`src/rtl/lane_rx_aligner.sv`:
```
// -----------------------------------------------------------------------------
// lane_rx_aligner
//
// Per-lane receive word aligner and keep-alive filter. It sits between one
// transceiver RX lane and that lane's receive clock-crossing FIFO, and runs
// in the lane's rx clock domain.
//
// Operation:
//   HUNT      - counts consecutive words whose 2-bit sync header is valid.
//               After LOCK_COUNT of them the lane is declared locked. An
//               invalid header clears the run, pulses oslip for one cycle
//               and enters SLIP_HOLD.
//   SLIP_HOLD - ignores SLIP_WAIT words while the transceiver shifts its
//               word boundary, then returns to HUNT with a fresh run.
//   LOCKED    - forwards data words (header 01), drops control/keep-alive
//               words (header 10) and counts invalid headers (00/11) per
//               WINDOW-word window. BAD_MAX invalid headers inside one
//               window drop the lane back to HUNT without a slip.
//
// Ports:
//   clock      in   lane rx clock
//   reset      in   asynchronous, active-high reset (release synchronously)
//   idata      in   [0:w-1] raw received word; idata[0:1] is the sync header
//   oslip      out  one-cycle slip request to the transceiver
//   aligned    out  lane locked
//   odata      out  [0:w-1] received word delayed by one cycle
//   ovalid     out  odata holds a forwarded data word
//   slip_count out  [7:0] slips since reset, saturating at 255
//
// All outputs are registered; data path latency is one cycle. There is no
// backpressure: every ovalid cycle must be accepted downstream.
// -----------------------------------------------------------------------------
module lane_rx_aligner #(
    parameter int w          = 128,
    parameter int LOCK_COUNT = 64,
    parameter int SLIP_WAIT  = 32,
    parameter int WINDOW     = 1024,
    parameter int BAD_MAX    = 16
) (
    input  logic         clock,
    input  logic         reset,
    input  logic [0:w-1] idata,
    output logic         oslip,
    output logic         aligned,
    output logic [0:w-1] odata,
    output logic         ovalid,
    output logic [7:0]   slip_count
);

    // Counter widths. Each counter only ever holds values up to its
    // terminal value, which is one less than the parameter it tracks.
    localparam int GW = $clog2(LOCK_COUNT + 1);
    localparam int HW = $clog2(SLIP_WAIT + 1);
    localparam int WW = $clog2(WINDOW);
    localparam int BW = $clog2(BAD_MAX + 1);

    localparam logic [GW-1:0] GOOD_LAST = GW'(LOCK_COUNT - 1);
    localparam logic [HW-1:0] HOLD_LAST = HW'(SLIP_WAIT - 1);
    localparam logic [WW-1:0] WIN_LAST  = WW'(WINDOW - 1);
    localparam logic [BW-1:0] BAD_LAST  = BW'(BAD_MAX - 1);

    localparam logic [7:0] SLIP_SAT = 8'hFF;

    typedef enum logic [1:0] {
        HUNT      = 2'd0,
        SLIP_HOLD = 2'd1,
        LOCKED    = 2'd2
    } state_t;

    // Sync header classification helpers.
    function automatic logic hdr_is_data(input logic [1:0] hdr_v);
        return (hdr_v == 2'b01);
    endfunction

    function automatic logic hdr_is_valid(input logic [1:0] hdr_v);
        return (hdr_v == 2'b01) || (hdr_v == 2'b10);
    endfunction

    state_t          state;
    state_t          state_next;
    logic [GW-1:0]   good_cnt;
    logic [GW-1:0]   good_next;
    logic [HW-1:0]   hold_cnt;
    logic [HW-1:0]   hold_next;
    logic [WW-1:0]   win_cnt;
    logic [WW-1:0]   win_next;
    logic [BW-1:0]   bad_cnt;
    logic [BW-1:0]   bad_next;
    logic            slip_fire;
    logic            fwd;
    logic [1:0]      hdr;
    logic            hdr_valid;
    logic            hdr_data;

    assign hdr       = idata[0:1];
    assign hdr_valid = hdr_is_valid(hdr);
    assign hdr_data  = hdr_is_data(hdr);

    // Next-state, counter and output-strobe decode for the alignment FSM.
    always_comb begin
        state_next = state;
        good_next  = good_cnt;
        hold_next  = hold_cnt;
        win_next   = win_cnt;
        bad_next   = bad_cnt;
        slip_fire  = 1'b0;
        fwd        = 1'b0;

        case (state)
            HUNT: begin
                if (hdr_valid) begin
                    if (good_cnt == GOOD_LAST) begin
                        // This word completes the run; it is not forwarded.
                        // The monitoring window starts with the next word.
                        state_next = LOCKED;
                        good_next  = {GW{1'b0}};
                        win_next   = {WW{1'b0}};
                        bad_next   = {BW{1'b0}};
                    end else begin
                        good_next = good_cnt + GW'(1);
                    end
                end else begin
                    state_next = SLIP_HOLD;
                    good_next  = {GW{1'b0}};
                    hold_next  = {HW{1'b0}};
                    slip_fire  = 1'b1;
                end
            end

            SLIP_HOLD: begin
                // Words seen here come from an unsettled boundary and are
                // not evaluated at all.
                if (hold_cnt == HOLD_LAST) begin
                    state_next = HUNT;
                    hold_next  = {HW{1'b0}};
                    good_next  = {GW{1'b0}};
                end else begin
                    hold_next = hold_cnt + HW'(1);
                end
            end

            LOCKED: begin
                fwd = hdr_data;
                if (!hdr_valid && (bad_cnt == BAD_LAST)) begin
                    // Loss of lock takes priority over a coincident window
                    // wrap. No slip here: HUNT slips on its own next error.
                    state_next = HUNT;
                    good_next  = {GW{1'b0}};
                    win_next   = {WW{1'b0}};
                    bad_next   = {BW{1'b0}};
                end else begin
                    if (win_cnt == WIN_LAST) begin
                        // The wrap word is the last word of the old window,
                        // so a bad header here does not carry over.
                        win_next = {WW{1'b0}};
                        bad_next = {BW{1'b0}};
                    end else begin
                        win_next = win_cnt + WW'(1);
                        if (!hdr_valid) begin
                            bad_next = bad_cnt + BW'(1);
                        end else begin
                            bad_next = bad_cnt;
                        end
                    end
                end
            end

            default: begin
                state_next = HUNT;
                good_next  = {GW{1'b0}};
                hold_next  = {HW{1'b0}};
                win_next   = {WW{1'b0}};
                bad_next   = {BW{1'b0}};
            end
        endcase
    end

    // FSM state and counter registers.
    always_ff @(posedge clock or posedge reset) begin
        if (reset) begin
            state    <= HUNT;
            good_cnt <= {GW{1'b0}};
            hold_cnt <= {HW{1'b0}};
            win_cnt  <= {WW{1'b0}};
            bad_cnt  <= {BW{1'b0}};
        end else begin
            state    <= state_next;
            good_cnt <= good_next;
            hold_cnt <= hold_next;
            win_cnt  <= win_next;
            bad_cnt  <= bad_next;
        end
    end

    // Registered outputs: one-cycle latency for data, strobes and status.
    always_ff @(posedge clock or posedge reset) begin
        if (reset) begin
            oslip      <= 1'b0;
            aligned    <= 1'b0;
            odata      <= {w{1'b0}};
            ovalid     <= 1'b0;
            slip_count <= 8'd0;
        end else begin
            oslip   <= slip_fire;
            aligned <= (state_next == LOCKED);
            odata   <= idata;
            ovalid  <= fwd;
            if (slip_fire && (slip_count != SLIP_SAT)) begin
                slip_count <= slip_count + 8'd1;
            end else begin
                slip_count <= slip_count;
            end
        end
    end

endmodule
```
`config.mk`:
```
export PLATFORM = asap7
export DESIGN_NAME = lane_rx_aligner
export DESIGN_NICKNAME = d
export VERILOG_FILES = /design/src/rtl/lane_rx_aligner.sv
export SDC_FILE = /design/constraint.sdc
export NUM_CORES = 1
export LEC_CHECK = 0
export BUFFER_PORTS_ARGS = -buffer_cell BUFx2_ASAP7_75t_R
export CAP_MARGIN = 20
export CORE_MARGIN = 1
export CORE_UTILIZATION = 53
export CORNER = BC
export CTS_BUF_LIST = BUFx8_ASAP7_75t_R BUFx16f_ASAP7_75t_R
export DETAILED_ROUTE_END_ITERATION = 12
export GPL_TIMING_DRIVEN = 0
export PLACE_DENSITY = 0.82
export SETUP_SLACK_MARGIN = 50.0
export SYNTH_ARGS = -nofsm -noshare
export SYNTH_HDL_FRONTEND = slang
export SYNTH_SLANG_ARGS = --single-unit
export TNS_END_PERCENT = 50
```
`constraint.sdc`:
```
# times in ps, capacitances in fF
create_clock -name clock -period 1330 [get_ports clock]
set_input_delay 399 -clock clock [delete_from_list [all_inputs] [get_ports clock]]
set_output_delay 399 -clock clock [all_outputs]
set_load 0.5 [all_outputs]
```
==> metrics.cfg, run 1 <==
[run_status]
status=finished, final reports clean

[synth]
synth.most_common_cell=DFFASRHQNx1
ys_types=30
seq_area_frac_synth_pct=74.9
synthTopCellsByCount=168 x DFFASRHQNx1, 162 x INVx1, 20 x AO21x1, 15 x OA21x2, 11 x AND2x2
synth_top_cell_area_share_pct=74.9
synth.area.top_cells=DFFASRHQNx1 75%, INVx1 8.3%, AO21x1 2.1%
synth_comb_area_leader=buffers and inverters
synth-simple-area-share_pct=7.61
synth_fa_ha_area_share_pct=0
synth_top_area_cell=DFFASRHQNx1
synth_async_sr_flop_share_pct=100
synthXorXnorAreaFrac_pct=1.13
synth-main-ff-cell=DFFASRHQNx1
synth_compound_area_share_pct=7.57
synth_cells=471
syn_area_um2=85.1
avgSynthCellArea_um2=0.181
ys_seq_elements=168
yosys_warnings=1

[cts]
cts.sinks=168
holdBufCountCts=0
path_clk_slew_ps=11
cts-resized-gates=0
htree_levels=4
cts_buffer_depth=2
numCtsBuffers=17
clock_latency_ps=59
clock-root-buffer=BUFx8
postCtsSetupRepairBufs=0
cts_tree=done

[drt]
via_per_inst=5.81
drc_errors=0
ant_nets=0
drt_iter0_drc=172
wl_per_cell_um=1.98
firstDrtPassIters=4
num_vias=5998
routed_wl_um=2050

[place]
dp_cells=1000
dp_hpwl_um=1530
place_congestion=0.592
placed_area_um2=115
portBuffers=268

[global_route]
overflow=0
grt_pass1_wl_um=3080
grt_pass1_vias=5590
grt_max_degree=63
grt_util_all_layers_pct=11.8

[die]
start_util_pct=54.2
rows=46
die_area_um2=215
die_h_um=14.7
pin_count=269
core-area_um2=157
chipWidth_um=14.7

[timing]
drv_slew=0
relSlewSlack_pct=64.3
rsz0062_at_grt=no
hold_violations=0
clock_skew_ps=6.08
fmax_ghz=1.82
finalSetupViolations=0
setup_tns_ps=0
whs_ps=42.8
finalCritPeriodShare_pct=41.2
tightestPinTransition_ps=114
post-route-min-period_ps=549

[setup_path]
startpoint_type=register
cp_max_fo=8
crit_arrival_ps=150
critical_path_class=reg2out
required_ps=931
endpoint_kind=output pin

[final_layout]
n_antenna_cell=0
drive_gt1_share_pct=37.0
fin_cells=1032
area_growth_pct=43.5
fill_cells=639
final_util_pct=77.8
final_nets=1057
fin_area_um2=122

[pwr]
power.leakage_nw=52.6
vdd_drop_max_mv=1.54
p_per_area_nw_per_um2=3770

[job]
max_cap_viol_count=0

[worst_hold_path]
hold_class=reg2reg

cell families (layout without fill, tap and decap cells):
group | count (synthesis) | in the layout
other | 1 | 168
flip-flops | 168 | 168
XOR/XNOR | 6 | 6
buffers and inverters | 165 | 467
AND/OR/NAND/NOR | 70 | 70
AO/OA/AOI/OAI | 61 | 61
routing by layer:
layer	GRT usage (%)	part of all wire [%]	up-vias	wire length (um)
M7	0	0	-	0
M6	0	0.098	0	2
M5	5.51	8.2	2	167
M4	7.50	20	162	418
M3	22.9	46	627	943
M2	22.6	25	3073	516
M1	-	-	2134	-
registers in the layout, indices dropped and copies added, names as in the netlist, 5 cells and up:
register	flops
odata	128
hold_cnt	6
good_cnt	7
bad_cnt	5
win_cnt	10
slip_count	8
cell type report:
cell class,instances,area (um^2),area share (%)
inverter,162,7.12,5.83
sequential,168,63.7,52.1
tap,92,2.68,2.20
buffer,3,0.379,0.310
clock buffer,21,6.01,4.92
clock inverter,11,0.846,0.692
tie,168,7.35,6.02
multi-input combinational,137,13.9,11.4
timing repair buffer,270,20.2,16.5
through the flow:
| step | worst slack (ps) | total power [mW] |
|---|---|---|
| floorplan | 615 | 0.222 |
| global placement | 530 | 0.249 |
| detailed placement | 762 | 0.249 |
| CTS | 781 | 0.461 |
| global route | 776 | 0.472 |
| finish | 781 | 0.460 |
worst max-delay path, stage by stage (launching register included):
cell and delay, ps:
DFFASRHQNx1 58, INVx1 16, BUFx2 16
path summary, 6_finish.rpt:
| kind | startpoint | endpoint | slack [ps] | depth (start not counted) |
|---|---|---|---|---|
| max | aligned | aligned | 781 | 2 |
| min | slip_count[7] | slip_count[6] | 43 | 1 |
| max reg2reg | win_cnt[2] | bad_cnt[2] | 1104 | 6 |
| min reg2reg | slip_count[7] | slip_count[6] | 43 | 1 |
| max in group asynchronous | reset | odata[62] | 849 | 4 |
| min in group asynchronous | reset | odata[33] | 360 | 2 |
where the power goes:
part	switching [mW]	internal (mW)
clock network	0.0814	0.132
logic	0.0319	0.0355
registers	0.0116	0.168
total	0.125	0.335
layout by cell type, fill, tap and decap left out, types with 2 or more instances in the layout:
cell type / count
AND2x2: 11
AND3x1: 10
AND4x1: 2
AO21x1: 20
AO32x1: 7
AOI21x1: 2
BUFx16f: 18
BUFx2: 268
BUFx6f: 2
BUFx8: 5
DFFASRHQNx1: 168
INVx1: 162
INVx2: 2
INVx3: 5
INVx5: 3
NAND2x1: 9
NOR2x1: 10
OA21x2: 15
OAI21x1: 9
OAI22x1: 2
OR2x2: 6
OR3x1: 10
OR4x1: 7
OR5x1: 3
TIEHIx1: 168
XNOR2x2: 5
Power figures use the tool's default switching activity.
==> run 2, diff against run 1 <==
--- a/config.mk
+++ b/config.mk
@@ -8,12 +8,12 @@
 export BUFFER_PORTS_ARGS = -buffer_cell BUFx2_ASAP7_75t_R
 export CAP_MARGIN = 20
 export CORE_MARGIN = 1
-export CORE_UTILIZATION = 53
+export CORE_UTILIZATION = 50
 export CORNER = BC
 export CTS_BUF_LIST = BUFx8_ASAP7_75t_R BUFx16f_ASAP7_75t_R
 export DETAILED_ROUTE_END_ITERATION = 12
 export GPL_TIMING_DRIVEN = 0
-export PLACE_DENSITY = 0.82
+export PLACE_DENSITY = 0.78
 export SETUP_SLACK_MARGIN = 50.0
 export SYNTH_ARGS = -nofsm -noshare
 export SYNTH_HDL_FRONTEND = slang
==> constraint.sdc (replaced) <==
# times in ps, capacitances in fF
create_clock -name clock -period 530 [get_ports clock]
set_input_delay 159 -clock clock [delete_from_list [all_inputs] [get_ports clock]]
set_output_delay 159 -clock clock [all_outputs]
set_load 0.5 [all_outputs]
==> metrics.cfg, run 2 (synthesis gave the netlist of run 1 again) <==
[final_layout]
drive_gt1_share_pct=37.0
largest_register_ffs=128
reg_top3=odata (128), win_cnt (10), slip_count (8)
final_util_pct=72.9
n_antenna_cell=0
ff_latch_area_um2=63.7
area_growth_pct=44.5
largest_register=odata
final_common_cell=BUFx2
fill_cells=763
final_nets=1058
multiInputGateArea_um2=13.9
layout_common_cells=268 x BUFx2, 168 x DFFASRHQNx1, 168 x TIEHIx1, 163 x INVx1, 20 x AO21x1

[cts]
cts.sinks=168
htree_levels=4
cts-resized-gates=0
cts_buffer_depth=2
path_clk_slew_ps=12
clock_latency_ps=59
clock-root-buffer=BUFx8
postCtsSetupRepairBufs=0
numCtsBuffers=17
holdBufCountCts=0
cts_tree=done

[pwr]
p_per_area_nw_per_um2=9350
vdd_drop_max_mv=3.57
power.leakage_nw=52.9
power_mw=1.15

[setup_path]
crit_arrival_ps=150
cp_max_fo=8
required_ps=371
startpoint_type=register
reg2regPathDepth=6
critical_path_class=reg2out
endpoint_kind=output pin
r2r_slack_ps=304

[timing]
fmax_ghz=3.24
finalSetupViolations=0
hold_violations=0
post-route-min-period_ps=309
relSlewSlack_pct=72.6
clock_skew_ps=4.94
finalCritPeriodShare_pct=58.3
tightestPinTransition_ps=87.7
drv_slew=0
rsz0062_at_grt=no

[drt]
wl_per_cell_um=1.83
num_vias=5789
firstDrtPassIters=4
drt_iter0_drc=173
dr_wl_m3_um=859
routed_wl_um=1900
ant_nets=0
highest_layer=M5
via_per_inst=5.58
wl_m4_um=353
m2_length_um=518
drc_errors=0

[global_route]
grt_pass1_wl_um=2910
overflow=0
grt_max_degree=51
grt_util_all_layers_pct=10.4
grt_pass1_vias=5409

[die]
pin_count=269
die_h_um=15.0
chipWidth_um=15.0
die_area_um2=226
start_util_pct=50.4
rows=48
core-area_um2=169

[run_status]
status=finished, final reports clean

[place]
portBuffers=268
place_congestion=0.573
dp_hpwl_um=1520

[job]
max_cap_viol_count=0

[worst_hold_path]
holdPathStages=1
hold_class=reg2reg

-- run 2: cell types whose count changed in the layout (fill, tap and decap cells not counted) --
cell          change
BUFx8             -2
CKINVDCx6p67      +2
INVx2             -2
BUFx16f           +1
INVx1             +1
INVx3             -1
INVx4             +1
INVx5             +1
-- run 2: final timing paths --
kind                                     from            end
worst min register to register  slip_count[7]  slip_count[6]
worst max register to register     win_cnt[1]     bad_cnt[3]
max in group asynchronous               reset      odata[56]
min in group asynchronous               reset      odata[21]
worst min-delay path            slip_count[7]  slip_count[6]
worst max-delay path                  aligned        aligned
-- run 2: area by class of cell --
| type | instances | share of cell area, % |
|---|---|---|
| clock inverters | 13 | 1.29 |
| flip-flops and latches | 168 | 51.8 |
| plain buffers | 3 | 0.308 |
| tie cells | 168 | 5.98 |
| repair buffers | 271 | 16.7 |
| multi-input cells | 137 | 11.3 |
| clock buffers | 19 | 4.60 |
| inverters | 162 | 5.79 |
| well taps | 96 | 2.28 |
-- run 2: critical path: stages (launching register included) --
cell and delay [ps]:
DFFASRHQNx1 59, INVx1 17, BUFx2 16
-- run 2: routing by layer --
layer  GRT usage, %  vias to the layer above
M1                -                     2136
M5             5.78                        0
M2             20.7                     2992
M7                0                        -
M4             6.14                      155
M3             19.6                      506
M6                0                        0
-- run 2: through the flow --
stage               worst slack, ps  instances  hold WS (ps)  TNS (ps)  area [um^2]
floorplan                      55.0        638          42.4         0         92.4
global placement              -29.8       1002          43.9     -3667          115
detailed placement              203       1005          44.6         0          116
CTS                             220       1037          43.5         0          123
global route                    217       1037          45.3         0          123
finish                          221       1037          42.5         0          123
-- run 2: power breakdown --
part / switching (mW) / internal, mW / total, mW
Sequential: 0.0289 / 0.420 / 0.449
Combinational: 0.0781 / 0.0900 / 0.168
Clock: 0.213 / 0.319 / 0.533
Total: 0.320 / 0.830 / 1.15
